[config.mk]
export PLATFORM = asap7
export DESIGN_NAME = bootstrap_sequencer_flat
export DESIGN_NICKNAME = d
export VERILOG_FILES = /design/src/rtl/bootstrap_sequencer_if.sv /design/src/rtl/bootstrap_sequencer.sv /design/src/flat_wrapper.sv
export SDC_FILE = /design/constraint.sdc
export NUM_CORES = 1
export LEC_CHECK = 0
export ABC_AREA = 1
export BUFFER_PORTS_ARGS = -buffer_cell BUFx2_ASAP7_75t_R
export CORE_MARGIN = 2
export CORE_UTILIZATION = 60
export CORNER = BC
export CTS_CLUSTER_SIZE = 28
export DETAILED_ROUTE_END_ITERATION = 8
export PLACE_DENSITY = 0.83
export REMOVE_ABC_BUFFERS = 1
export SETUP_SLACK_MARGIN = 2.0
export SLEW_MARGIN = 0
export SYNTH_ARGS = -nofsm -noshare
export SYNTH_HDL_FRONTEND = slang
export SYNTH_SLANG_ARGS = --single-unit
[constraint.sdc]
# times in ps, capacitances in fF
create_clock -name CLK -period 260 [get_ports CLK]
set_input_delay 0 -clock CLK [delete_from_list [all_inputs] [get_ports CLK]]
set_output_delay 0 -clock CLK [all_outputs]
set_load 2 [all_outputs]
[src/rtl/bootstrap_sequencer_if.sv]
// -----------------------------------------------------------------------------
// bootstrap_sequencer_if
// Bundles the boot-source handshake and the microcode-RAM bootstrap bus that
// the bootstrap_sequencer drives.
//   master : the sequencer. Drives SRC_REQ/SRC_ADDR, the BOOTSTRAP_* RAM bus
//            and the status lines; receives SRC_ACK/SRC_DATA.
//   slave  : the environment (boot source plus control logic).
// Signals:
//   SRC_REQ        request the byte at SRC_ADDR from the boot source
//   SRC_ADDR[12:0] source byte address (0..NUM_BYTES)
//   SRC_ACK        source presents valid SRC_DATA this cycle
//   SRC_DATA[7:0]  source byte
//   BOOTSTRAP_ADDR[11:0], BOOTSTRAP_DATA[7:0], BOOTSTRAP_N_WE  RAM write port
//   N_BOOTED       high while bootstrapping, low once the image is verified
//   CPU_N_RST      active-low core reset
//   BOOT_ERROR     sticky checksum-mismatch flag
//   BOOT_BUSY      high while the sequence is still in progress
// -----------------------------------------------------------------------------
interface bootstrap_sequencer_if;
   logic        SRC_REQ;
   logic [12:0] SRC_ADDR;
   logic        SRC_ACK;
   logic [7:0]  SRC_DATA;
   logic [11:0] BOOTSTRAP_ADDR;
   logic [7:0]  BOOTSTRAP_DATA;
   logic        BOOTSTRAP_N_WE;
   logic        N_BOOTED;
   logic        CPU_N_RST;
   logic        BOOT_ERROR;
   logic        BOOT_BUSY;

   modport master (
      output SRC_REQ, SRC_ADDR,
      input  SRC_ACK, SRC_DATA,
      output BOOTSTRAP_ADDR, BOOTSTRAP_DATA, BOOTSTRAP_N_WE,
      output N_BOOTED, CPU_N_RST, BOOT_ERROR, BOOT_BUSY
   );

   modport slave (
      input  SRC_REQ, SRC_ADDR,
      output SRC_ACK, SRC_DATA,
      input  BOOTSTRAP_ADDR, BOOTSTRAP_DATA, BOOTSTRAP_N_WE,
      input  N_BOOTED, CPU_N_RST, BOOT_ERROR, BOOT_BUSY
   );
endinterface

[src/rtl/bootstrap_sequencer.sv]
// -----------------------------------------------------------------------------
// bootstrap_sequencer
// After reset, fetches NUM_BYTES image bytes plus one trailing checksum byte
// from a byte-wide boot source, writes the image into the microcode RAM
// through the BOOTSTRAP_* port, verifies that image + checksum sums to zero
// (mod 256) and only then releases the CPU core from reset.
// Ports:
//   CLK    system clock, rising edge
//   N_RST  asynchronous active-low reset
//   bus    bootstrap_sequencer_if.master (source handshake, RAM port, status)
// Parameters:
//   NUM_BYTES  image length (1..4096); checksum at source address NUM_BYTES
//   WE_CYCLES  cycles BOOTSTRAP_N_WE is held low per byte (1..7)
//   RST_HOLD   cycles between N_BOOTED falling and CPU_N_RST rising (0..7)
// -----------------------------------------------------------------------------
module bootstrap_sequencer #(
   parameter int NUM_BYTES = 4096,
   parameter int WE_CYCLES = 2,
   parameter int RST_HOLD  = 2
) (
   input  logic                    CLK,
   input  logic                    N_RST,
   bootstrap_sequencer_if.master   bus
);

   localparam logic [12:0] IMG_LEN  = 13'(NUM_BYTES);
   localparam logic [2:0]  WE_LAST  = 3'(WE_CYCLES - 1);
   localparam logic [2:0]  RST_LAST = 3'((RST_HOLD > 0) ? (RST_HOLD - 1) : 0);

   typedef enum logic [2:0] {
      S_FETCH,
      S_SETUP,
      S_WRITE,
      S_HOLD,
      S_CHECK,
      S_RELEASE,
      S_DONE,
      S_ERROR
   } state_t;

   state_t      state_q;
   logic [12:0] idx_q;        // next source byte to fetch
   logic [7:0]  sum_q;        // running mod-256 sum of image bytes
   logic [7:0]  chk_q;        // captured checksum byte
   logic [2:0]  cnt_q;        // shared WRITE / RELEASE cycle counter

   logic        src_req_q;
   logic [12:0] src_addr_q;
   logic [11:0] bs_addr_q;
   logic [7:0]  bs_data_q;
   logic        bs_n_we_q;
   logic        n_booted_q;
   logic        cpu_n_rst_q;
   logic        boot_error_q;
   logic        boot_busy_q;

   logic [7:0]  check_total;
   assign check_total = sum_q + chk_q;

   always_ff @(posedge CLK or negedge N_RST) begin
      if (!N_RST) begin
         state_q      <= S_FETCH;
         idx_q        <= '0;
         sum_q        <= '0;
         chk_q        <= '0;
         cnt_q        <= '0;
         src_req_q    <= 1'b0;
         src_addr_q   <= '0;
         bs_addr_q    <= '0;
         bs_data_q    <= '0;
         bs_n_we_q    <= 1'b1;
         n_booted_q   <= 1'b1;
         cpu_n_rst_q  <= 1'b0;
         boot_error_q <= 1'b0;
         boot_busy_q  <= 1'b1;
      end else begin
         case (state_q)
            S_FETCH: begin
               // First FETCH cycle raises the request; subsequent cycles wait
               // for the acknowledge with REQ/ADDR frozen.
               if (!src_req_q) begin
                  src_req_q  <= 1'b1;
                  src_addr_q <= idx_q;
               end else if (bus.SRC_ACK) begin
                  src_req_q <= 1'b0;
                  if (idx_q < IMG_LEN) begin
                     bs_addr_q <= idx_q[11:0];
                     bs_data_q <= bus.SRC_DATA;
                     sum_q     <= sum_q + bus.SRC_DATA;
                     state_q   <= S_SETUP;
                  end else begin
                     chk_q   <= bus.SRC_DATA;
                     state_q <= S_CHECK;
                  end
               end
            end

            S_SETUP: begin
               // Address/data have been stable for one cycle; open the strobe.
               bs_n_we_q <= 1'b0;
               cnt_q     <= '0;
               state_q   <= S_WRITE;
            end

            S_WRITE: begin
               if (cnt_q == WE_LAST) begin
                  bs_n_we_q <= 1'b1;
                  state_q   <= S_HOLD;
               end else begin
                  cnt_q <= cnt_q + 3'd1;
               end
            end

            S_HOLD: begin
               idx_q   <= idx_q + 13'd1;
               state_q <= S_FETCH;
            end

            S_CHECK: begin
               if (check_total == 8'h00) begin
                  n_booted_q <= 1'b0;
                  cnt_q      <= '0;
                  if (RST_HOLD == 0) begin
                     // No hold time: release the core on the same edge.
                     cpu_n_rst_q <= 1'b1;
                     boot_busy_q <= 1'b0;
                     state_q     <= S_DONE;
                  end else begin
                     state_q <= S_RELEASE;
                  end
               end else begin
                  boot_error_q <= 1'b1;
                  boot_busy_q  <= 1'b0;
                  state_q      <= S_ERROR;
               end
            end

            S_RELEASE: begin
               if (cnt_q == RST_LAST) begin
                  cpu_n_rst_q <= 1'b1;
                  boot_busy_q <= 1'b0;
                  state_q     <= S_DONE;
               end else begin
                  cnt_q <= cnt_q + 3'd1;
               end
            end

            S_DONE: begin
               // Terminal: all outputs already hold their final values and
               // SRC_ACK is ignored.
               state_q <= S_DONE;
            end

            S_ERROR: begin
               // Terminal until N_RST; the core stays in reset.
               state_q <= S_ERROR;
            end
         endcase
      end
   end

   assign bus.SRC_REQ        = src_req_q;
   assign bus.SRC_ADDR       = src_addr_q;
   assign bus.BOOTSTRAP_ADDR = bs_addr_q;
   assign bus.BOOTSTRAP_DATA = bs_data_q;
   assign bus.BOOTSTRAP_N_WE = bs_n_we_q;
   assign bus.N_BOOTED       = n_booted_q;
   assign bus.CPU_N_RST      = cpu_n_rst_q;
   assign bus.BOOT_ERROR     = boot_error_q;
   assign bus.BOOT_BUSY      = boot_busy_q;

   // Safety properties of the boot sequence.
   a_no_write_after_boot: assert property (@(posedge CLK) disable iff (!N_RST)
      !(!bs_n_we_q && !n_booted_q));
   a_cpu_held_while_booting: assert property (@(posedge CLK) disable iff (!N_RST)
      !(cpu_n_rst_q && n_booted_q));
   a_src_addr_range: assert property (@(posedge CLK) disable iff (!N_RST)
      src_addr_q <= IMG_LEN);
   a_ram_addr_range: assert property (@(posedge CLK) disable iff (!N_RST)
      {1'b0, bs_addr_q} <= (IMG_LEN - 13'd1));
   a_stable_during_write: assert property (@(posedge CLK) disable iff (!N_RST)
      (!bs_n_we_q && !$past(bs_n_we_q)) |-> ($stable(bs_addr_q) && $stable(bs_data_q)));

endmodule

[src/flat_wrapper.sv]
// flat-port wrapper written by rule: the top's interface ports become plain ports
module bootstrap_sequencer_flat 
#(
   parameter int NUM_BYTES = 4096,
   parameter int WE_CYCLES = 2,
   parameter int RST_HOLD  = 2
)
  (CLK, N_RST, bus_SRC_REQ, bus_SRC_ADDR, bus_SRC_ACK, bus_SRC_DATA, bus_BOOTSTRAP_ADDR, bus_BOOTSTRAP_DATA, bus_BOOTSTRAP_N_WE, bus_N_BOOTED, bus_CPU_N_RST, bus_BOOT_ERROR, bus_BOOT_BUSY);
  bootstrap_sequencer_if bus_i ();
  input  logic CLK;
  input  logic N_RST;
  output wire logic [$bits(bus_i.SRC_REQ)-1:0] bus_SRC_REQ;
  output wire logic [$bits(bus_i.SRC_ADDR)-1:0] bus_SRC_ADDR;
  input wire logic [$bits(bus_i.SRC_ACK)-1:0] bus_SRC_ACK;
  input wire logic [$bits(bus_i.SRC_DATA)-1:0] bus_SRC_DATA;
  output wire logic [$bits(bus_i.BOOTSTRAP_ADDR)-1:0] bus_BOOTSTRAP_ADDR;
  output wire logic [$bits(bus_i.BOOTSTRAP_DATA)-1:0] bus_BOOTSTRAP_DATA;
  output wire logic [$bits(bus_i.BOOTSTRAP_N_WE)-1:0] bus_BOOTSTRAP_N_WE;
  output wire logic [$bits(bus_i.N_BOOTED)-1:0] bus_N_BOOTED;
  output wire logic [$bits(bus_i.CPU_N_RST)-1:0] bus_CPU_N_RST;
  output wire logic [$bits(bus_i.BOOT_ERROR)-1:0] bus_BOOT_ERROR;
  output wire logic [$bits(bus_i.BOOT_BUSY)-1:0] bus_BOOT_BUSY;
  assign bus_SRC_REQ = bus_i.SRC_REQ;
  assign bus_SRC_ADDR = bus_i.SRC_ADDR;
  assign bus_i.SRC_ACK = bus_SRC_ACK;
  assign bus_i.SRC_DATA = bus_SRC_DATA;
  assign bus_BOOTSTRAP_ADDR = bus_i.BOOTSTRAP_ADDR;
  assign bus_BOOTSTRAP_DATA = bus_i.BOOTSTRAP_DATA;
  assign bus_BOOTSTRAP_N_WE = bus_i.BOOTSTRAP_N_WE;
  assign bus_N_BOOTED = bus_i.N_BOOTED;
  assign bus_CPU_N_RST = bus_i.CPU_N_RST;
  assign bus_BOOT_ERROR = bus_i.BOOT_ERROR;
  assign bus_BOOT_BUSY = bus_i.BOOT_BUSY;
  bootstrap_sequencer #(.NUM_BYTES(NUM_BYTES), .WE_CYCLES(WE_CYCLES), .RST_HOLD(RST_HOLD)) u_core (.CLK(CLK), .N_RST(N_RST), .bus(bus_i));
endmodule
==> metrics.txt, run 1 <==
worst setup margin 7.98 ps; Switching Share between 40% and 50%; # IOs 50; count of final max-slew check failures 0; synthesized flop and latch total 74; Crit Path Class register to register; Min-Delay Path Class primary input to register; distinct cell type count of the synthesized netlist 37; max cap viols 0; Worst Path Max Fanout 2; Startpoint Class register; fmax 3970 MHz; die area between 200 and 250 um2; number of DRC markers in iteration 0 100; # port buffers slightly below 50; share of cells above drive strength 1 around 29%; DIE HEIGHT 14.3 um; Wirelength per Cell 1.59 um; worst skew pair latency 48 ps; antenna-violating nets left 0; minimum clock period 252 ps; clock sinks 74; Combinational Power Share 56.2%; clock-pin slew on the worst setup and hold paths 27 ps; CTS Buf Count 9; number of global-route vias before repair 4076; mapped cell area 63.1 um2; Syn Inst Count 452; setup TNS 0 ps; area of the multi-input gates 29.5 um2; Worst VDD drop 9.21 mV; via count 4189; Filler cells 515; worst slack, placed 11.4 ps; clock skew about 4.5 ps; Ys Warns 1; fin nets about 630; hpwl dp 831 um; largest net degree at the start of global routing between 60 and 70; first-pass GRT wire length approximately 1.9 mm; worst endpoint required time 295 ps; routed wire length 1.11 mm; FF/Latch Area 28.1 um2; Int Power 1.25 mW; period utilization 96.9%; Root Driver BUFx2; row count 37; area grow syn2layout 20.4%; Net Sw Power 924 uW; Total GRT Usage approximately 6.7%; post-cts resize count 0; Slew @ Worst Pin 83.6 ps; grt total ovfl 0; CP Capture Type register; Remaining DRCs 0; first drt pass iteration count 4; worst relative slew slack 73.9%; most frequent cells in the layout BUFx2 (99), INVx1 (82), DFFASRHQNx1 (74), TIEHIx1 (74), NOR2x1 (68); commonest non-fill, non-tap cell in the layout BUFx2; setup bufs post-CTS 0; critical path data arrival time 287 ps; Pleak 38.0 nW; share of power burned in registers a little under a third; Clock Power Share between 10% and 20%; Seq/Total Area, Yosys 44.5%; RSZ-0062 raised after global routing false; RePlAce Congestion roughly 0.6; core area 101 um2; result of the run finished, final reports clean; Final Setup Violations 0; clock tree buffer depth 2; Hold Fails Final Rpt 0; H-tree levels 3; DIE WIDTH approximately 14 um; CTS tree done; Initial Util between 60% and 70%; post-synthesis average cell area roughly 0.14 um2; # diodes 0; vias per std cell 6.01; PwrDens 28600 nW/um2
## power groups by stage
| stage | sequential, mW | clock (mW) | combinational [mW] |
|---|---|---|---|
| 2_1_floorplan | 0.686 | 0 | 0.984 |
| 3_3_place_gp | 0.681 | 0 | 1.18 |
| 3_5_place_dp | 0.684 | 0 | 1.20 |
| 4_1_cts | 0.674 | 0.280 | 1.23 |
| 5_1_grt | 0.683 | 0.295 | 1.28 |
| 6_report | 0.674 | 0.278 | 1.22 |
## final cells by class
cell class                      count  share of cell area [%]
Clock buffer                       13                    1.80
Tap cell                           74                    2.84
Timing Repair Buffer              101                    10.1
Clock inverter                      3                   0.307
Inverter                           85                    4.95
Multi-Input combinational cell    273                    38.8
Tie cell                           74                    4.26
Sequential cell                    74                    36.9
## registers in the layout, summed over array words and instances, names as in the netlist
| register | count |
|---|---|
| u_core.chk_q | 8 |
| u_core.bus.SRC_ADDR | 13 |
| u_core.bus.BOOT_ERROR | 1 |
| u_core.bus.BOOT_BUSY | 1 |
| u_core.bus.N_BOOTED | 1 |
| u_core.state_q | 3 |
| u_core.idx_q | 13 |
| u_core.bus.BOOTSTRAP_ADDR | 12 |
| u_core.cnt_q | 3 |
| u_core.bus.CPU_N_RST | 1 |
| u_core.bus.BOOTSTRAP_DATA | 8 |
| u_core.bus.SRC_REQ | 1 |
| u_core.bus.BOOTSTRAP_N_WE | 1 |
| u_core.sum_q | 8 |
## worst max-delay path: stages, from the launching register on
cell,delay [ps]
DFFASRHQNx1,47
NOR2x1,11
INVx1,12
OA21x2,18
OAI22x1,12
OA21x2,16
OA22x2,20
FAx1,21
FAx1,21
XOR2x2,29
NAND2x1,7
XOR2x2,25
## through the flow
stage	util, %	instances	hold WS [ps]	total power [mW]	instance area (um2)
global route	74.9	697	0.399	2.26	75.9
global placement	70.4	641	5.82	1.86	71.4
finish	74.9	697	3.94	2.17	75.9
detailed placement	70.4	641	6.15	1.88	71.4
floorplan	-	506	-25.8	1.67	64.5
CTS	74.7	695	0.169	2.18	75.8
## worst paths after layout
check / depth (start not counted) / start / end / slack, ps
max reg2reg: 11 / u_core.sum_q[0] / u_core.sum_q[7] / 8
max in group asynchronous: 6 / N_RST / u_core.bus.N_BOOTED / 214
min reg2reg: 1 / u_core.bus.BOOT_ERROR / u_core.bus.BOOT_ERROR / 38
min in group asynchronous: 6 / N_RST / u_core.bus.BOOTSTRAP_DATA[6] / 14
min: 5 / bus_SRC_DATA[7] / u_core.bus.BOOTSTRAP_DATA[7] / 4
max: 11 / u_core.sum_q[0] / u_core.sum_q[7] / 8
## layer usage
| layer | track usage [%] | up-vias | wire length (um) |
|---|---|---|---|
| M1 | - | 1628 | - |
| M2 | 13.7 | 2286 | 372 |
| M3 | 14.2 | 225 | 584 |
| M4 | 3.05 | 50 | 117 |
| M5 | 1.78 | 0 | 34 |
| M6 | 0 | 0 | 0 |
| M7 | 0 | - | 0 |
## synth_stat cells, drive strengths merged
master     count  share of area [%]
INV           85                6.0
DFFASRHQN     74                 44
NOR2          73                 11
AO21          51                7.1
NAND2         33                4.9
XOR2          22                5.6
BUF           19                2.8
OAI21         17                3.1
AOI21         13                2.4
XNOR2         12                3.1
AND2          11                1.5
AND3          10                1.8
NAND3          6                1.5
OA21           5               0.81
FA             4                1.3
OR4            3               0.49
AO22           2               0.42
OAI22          2               0.46
OR2            2               0.28
AND4           1               0.16
AO32           1               0.18
AOI22          1               0.23
NOR3           1               0.25
OA211          1               0.18
OA22           1               0.23
OR3            1               0.14
TIEHI          1              0.069
## cell families after synthesis
| kind of cell | share of synthesized area (%) |
|---|---|
| and+or+nand+nor | 21.6 |
| buffers and inverters | 8.71 |
| AOI/OAI and AO/OA | 15.1 |
| DFF | 44.5 |
| xor gates and xnor gates | 8.71 |
| adders and majority gates | 1.29 |
| other | 0.0693 |
## repair_timing
action                                  CTS  global route
endpoints found under the hold margin    97             8
endpoints found under the setup margin    0             0
hold buffers                             38             2
No activity file was read; power rests on OpenSTA's default activity.
==> run 2, diff against run 1 <==
Settings changed: CORE_UTILIZATION 60 to 54, GPL_TIMING_DRIVEN from default to 0, PLACE_DENSITY 0.83 to 0.79.
Clock period 260 ps to 210 ps, I/O delays scaled along.
==> metrics.txt, run 2 (synthesis gave the netlist of run 1 again) <==
hpwl dp 777 um; failing checks hold timing, setup timing; Crit Path Class register to register; worst slack, placed -154 ps; vias per std cell 6.01; number of global-route vias before repair around 4200; RR Startpoint u_core.sum_q[0]; H-tree levels 3; max cap viols 0; Worst R2R End u_core.sum_q[7]; grt total ovfl 0; worst relative slew slack 18.8%; DIE WIDTH ~15 um; Switching Share 41.4%; Combinational Power Share 58.0%; R2R Setup Slk -37 ps; Worst VDD drop 15.5 mV; Initial Util 55.7%; cells on worst reg2reg path 11; largest net degree at the start of global routing 75; Slew @ Worst Pin roughly 260 ps; Root Driver BUFx4; Cell Chain, Critical Path NOR2x1 -> INVx2 -> OA21x2 -> OAI22x1 -> OA21x2 -> OA22x2 -> FAx1 -> FAx1 -> XOR2x2 -> NAND2x1 -> XOR2x2; number of DRC markers in iteration 0 131; Net Sw Power about 1.2 mW; antenna-violating nets left 0; area of the multi-input gates 30.2 um2; CTS tree done; die area 219 um2; via count 4289; Clock Power Share 13.6%; first-pass GRT wire length 1.97 mm; Remaining DRCs 0; DP Area just over 70 um2; Final Setup Violations 9; result of the run finished, violations left; Int Power 1.69 mW; clock sinks 74; Final Cell Area 78.4 um2; PwrDens between 30000 and 40000 nW/um2; first drt pass iteration count 2; max incr delay on CP 46 ps; FF/Latch Area 28.1 um2; clock skew about 2.9 ps; share of power burned in registers between 20 and 30%; # IOs 50; clock tree buffer depth 2; Startpoint Class register; core area 113 um2; worst endpoint required time 244 ps; area grow syn2layout 24.2%; RePlAce Congestion 0.575; Filler cells 570; critical path data arrival time 281 ps; CP max stage cell DFFASRHQNx1; # port buffers 49; fin nets around 650; worst skew pair latency 47 ps; DIE HEIGHT 14.8 um; Pleak 40.5 nW; period utilization 118%; fmax 4050 MHz; Min-Delay Path Class primary input to asynchronous set/reset pin; most frequent cells in the layout BUFx2 (82), INVx1 (78), DFFASRHQNx1 (74), TIEHIx1 (74), NOR2x1 (66); final hold slack -6.66 ps; commonest non-fill, non-tap cell in the layout BUFx2; Total GRT Usage a little under 7%; count of final max-slew check failures 0; Worst Path Max Fanout 2; row count 39; minimum clock period 247 ps; Wirelength per Cell roughly 1.7 um; routed wire length 1.19 mm; CTS Buf Count 9; CP Capture Type register; Hold Fails Final Rpt 4; share of cells above drive strength 1 32.5%; clock-pin slew on the worst setup and hold paths 18 ps; worst setup margin -36.9 ps; # diodes 0; RSZ-0062 raised after global routing true
==> run 2: cell types whose count changed in the layout (fill, tap and decap cells not counted), moves of 2 or more <==
cell and change:
BUFx2 -17, BUFx3 +17, BUFx6f +2, NOR2x2 +2, NAND2x1 -3, INVx1 -4, AND3x4 +2, NAND2x2 +3
NOR2x1 -2, INVx2 +3, AND3x1 -3, AND3x2 +3, BUFx4 +9
==> run 2: routing by layer <==
metal  part of all wire, %  wire, um  vias to the layer above  GRT usage, %
M5                     4.1        48                        0          2.28
M3                      53       630                      243          14.7
M1                       -         -                     1659             -
M4                      10       119                       48          2.47
M2                      33       387                     2339          14.0
M7                       0         0                        -             0
M6                       0         0                        0             0
==> run 2: repair_timing <==
item	in CTS	in global routing
endpoints found under the hold margin	23	0
hold buffers	32	0
pin swaps	32	23
setup endpoints to repair	53	17
resized for setup	14	4
gates cloned	1	1
setup buffers	27	4
==> run 2: worst max-delay path, delay by kind of cell, from the launching register on <==
kind	cells	cell delay, ps
flops	1	46
compound gates	4	61
fa+ha+maj	2	43
buf+inv	1	7
simple gates	2	20
xor+xnor	2	53
==> run 2: worst max-delay path by stage <==
| stage | startpoint | end | slack [ps] |
|---|---|---|---|
| after global routing | u_core.sum_q[0] | u_core.sum_q[7] | -46 |
| final | u_core.sum_q[0] | u_core.sum_q[7] | -37 |
| after global placement | u_core.state_q[1] | u_core.bus.BOOTSTRAP_ADDR[1] | -149 |
| after floorplan | u_core.state_q[1] | u_core.bus.BOOTSTRAP_ADDR[0] | -105 |
| after detailed placement | u_core.state_q[1] | u_core.bus.BOOTSTRAP_ADDR[1] | -154 |
| after CTS | u_core.sum_q[0] | u_core.sum_q[7] | -39 |
==> run 2: per-stage QoR <==
step | hold slack (ps) | total power, mW | util, % | cells | TNS [ps]
2_1_floorplan | -25.8 | 2.07 | - | 506 | -1717
3_3_place_gp | 17.5 | 2.28 | 62.2 | 633 | -2809
3_5_place_dp | 17.7 | 2.30 | 62.2 | 633 | -2919
4_1_cts | 1.28 | 2.87 | 68.7 | 709 | -173
5_1_grt | 2.09 | 3.00 | 69.2 | 714 | -288
6_report | -6.66 | 2.89 | 69.2 | 714 | -194
==> run 2: power groups by stage <==
stage	Clock [mW]	Sequential, mW	Combinational [mW]
after floorplan	0	0.850	1.22
after global placement	0	0.867	1.41
after global routing	0.412	0.833	1.76
final	0.393	0.822	1.68
after detailed placement	0	0.871	1.43
after CTS	0.395	0.822	1.65
==> run 2: area by class of cell <==
cell class	instances	area share [%]
Multi-Input combinational cell	275	38.6
Tap cell	78	2.90
Sequential cell	74	35.8
Timing Repair Buffer	112	11.3
Clock inverter	3	0.298
Inverter	85	4.91
Tie cell	74	4.13
Clock buffer	13	2.08
==> run 3, diff against run 2 <==
Settings changed: CORE_UTILIZATION 54 to 60, PLACE_DENSITY 0.79 to 0.83.
Clock period 210 ps to 256 ps, I/O delays scaled along.
==> metrics.txt, run 3 (synthesis gave the netlist of run 1 again) <==
Total GRT Usage under 10%; share of cells above drive strength 1 29.8%; PwrDens 29300 nW/um2; Wirelength per Cell about 1.6 um; worst setup margin 8.65 ps; Crit Path Class register to register; R2R Setup Slk slightly below 9 ps; worst skew pair latency 46 ps; dpl cells between 600 and 700; share of power burned in registers between 30 and 40%; Combinational Power Share 58.5%; hpwl dp between 700 and 800 um; Net Sw Power 947 uW; Switching Share 42.5%; Remaining DRCs 0; fmax 4040 MHz; clock skew approximately 4 ps; Final Setup Violations 0; Root Driver BUFx2; Worst VDD drop 12.1 mV; DIE HEIGHT 14.3 um; grt total ovfl 0; Startpoint Class register; first drt pass iteration count 4; core area 101 um2; area grow syn2layout 20.5%; Int Power between 1 and 1.5 mW; antenna-violating nets left 0; vias per std cell 5.96; via count between 4000 and 5000; clock sinks between 70 and 80; fin nets 633; fin util 74.9%; routed wire length 1.12 mm; cells on worst reg2reg path 11; Critical Path Start u_core.sum_q[0]; Worst R2R End u_core.sum_q[7]; Clock Power Share a little over a tenth; largest net degree at the start of global routing 75; count of final max-slew check failures 0; worst relative slew slack 19.5%; Min-Delay Path Class primary input to asynchronous set/reset pin; most frequent cells in the layout BUFx2 (94), INVx1 (80), DFFASRHQNx1 (74), TIEHIx1 (74), NOR2x1 (67); final hold slack roughly 2.7 ps; worst slack, placed -102 ps; critical path data arrival time 281 ps; max cap viols 0; Slew @ Worst Pin 258 ps; minimum clock period 247 ps; Hold Fails Final Rpt 0; first-pass GRT wire length 1.86 mm; clock tree buffer depth 2; row count 37; Pleak 38.1 nW; Final Non-Filler Cells 695; die area ~200 um2; # IOs 50; RePlAce Congestion 0.570; number of DRC markers in iteration 0 ~160; worst endpoint required time slightly below 300 ps; CTS Buf Count 9; # diodes 0; RR Startpoint u_core.sum_q[0]; Worst Path Max Fanout 2; Power Total 2.23 mW; CP Capture Type register; RSZ-0062 raised after global routing true; number of global-route vias before repair 4031; H-tree levels 3; CTS tree done; period utilization 96.6%; DIE WIDTH between 10 and 15 um; commonest non-fill, non-tap cell in the layout BUFx2; Initial Util about 62%; result of the run finished, final reports clean; clock-pin slew on the worst setup and hold paths 24 ps; # port buffers 49
run 3: per-layer routing:
| metal | track usage [%] | vias up | routed length (um) | share of wire, % |
|---|---|---|---|---|
| M7 | 0 | - | 0 | 0 |
| M6 | 0 | 0 | 0 | 0 |
| M5 | 2.23 | 0 | 37 | 3.3 |
| M4 | 2.90 | 46 | 117 | 10 |
| M3 | 14.6 | 230 | 596 | 53 |
| M2 | 13.5 | 2238 | 369 | 33 |
| M1 | - | 1625 | - | - |
run 3: power groups by stage:
stage               registers [mW]  clock network, mW  logic (mW)
global route                 0.690              0.260        1.37
finish                       0.680              0.245        1.30
global placement             0.711                  0        1.16
CTS                          0.680              0.246        1.27
floorplan                    0.697                  0        1.00
detailed placement           0.716                  0        1.17
run 3: worst max-delay path by stage:
stage,endpoint,slack [ps],cells after the start
floorplan,u_core.bus.BOOTSTRAP_ADDR[0],-59,5
global placement,u_core.bus.BOOTSTRAP_ADDR[1],-97,5
detailed placement,u_core.bus.BOOTSTRAP_ADDR[0],-102,5
CTS,u_core.sum_q[7],5,10
global route,u_core.sum_q[7],2,11
finish,u_core.sum_q[7],9,11
run 3: repair_timing:
| action | 4_1_cts | 5_1_grt |
|---|---|---|
| pin swaps | 6 | 14 |
| hold buffers | 33 | 2 |
| endpoints found under the setup margin | 32 | 10 |
| setup buffers | 8 | 9 |
| gates resized for setup | 4 | 2 |
| endpoints found under the hold margin | 23 | 7 |
run 3: layout make-up:
class                      instances  area, um2
tap                               74       2.16
fill                             529       25.4
inverter                          85       3.79
clock inverter                     2      0.146
clock buffer                      12       1.14
sequential                        74       28.1
timing repair buffer             101       7.79
multi-input combinational        273       29.7
tie                               74       3.24
run 3: through the flow:
stage          instance area (um2)  TNS, ps
6_report                      76.0        0
5_1_grt                       76.0        0
4_1_cts                       74.9        0
3_5_place_dp                  70.3    -1093
3_3_place_gp                  70.3     -999
2_1_floorplan                 64.5     -364
run 3: critical path, stage by stage, from the launching register on:
cell,delay (ps)
DFFASRHQNx1,48
NOR2x1,13
INVx2,7
OA21x2,17
OAI22x1,10
OA21x2,14
OA22x2,20
FAx1,22
FAx1,21
XOR2x2,29
NAND2x1,7
XOR2x2,26
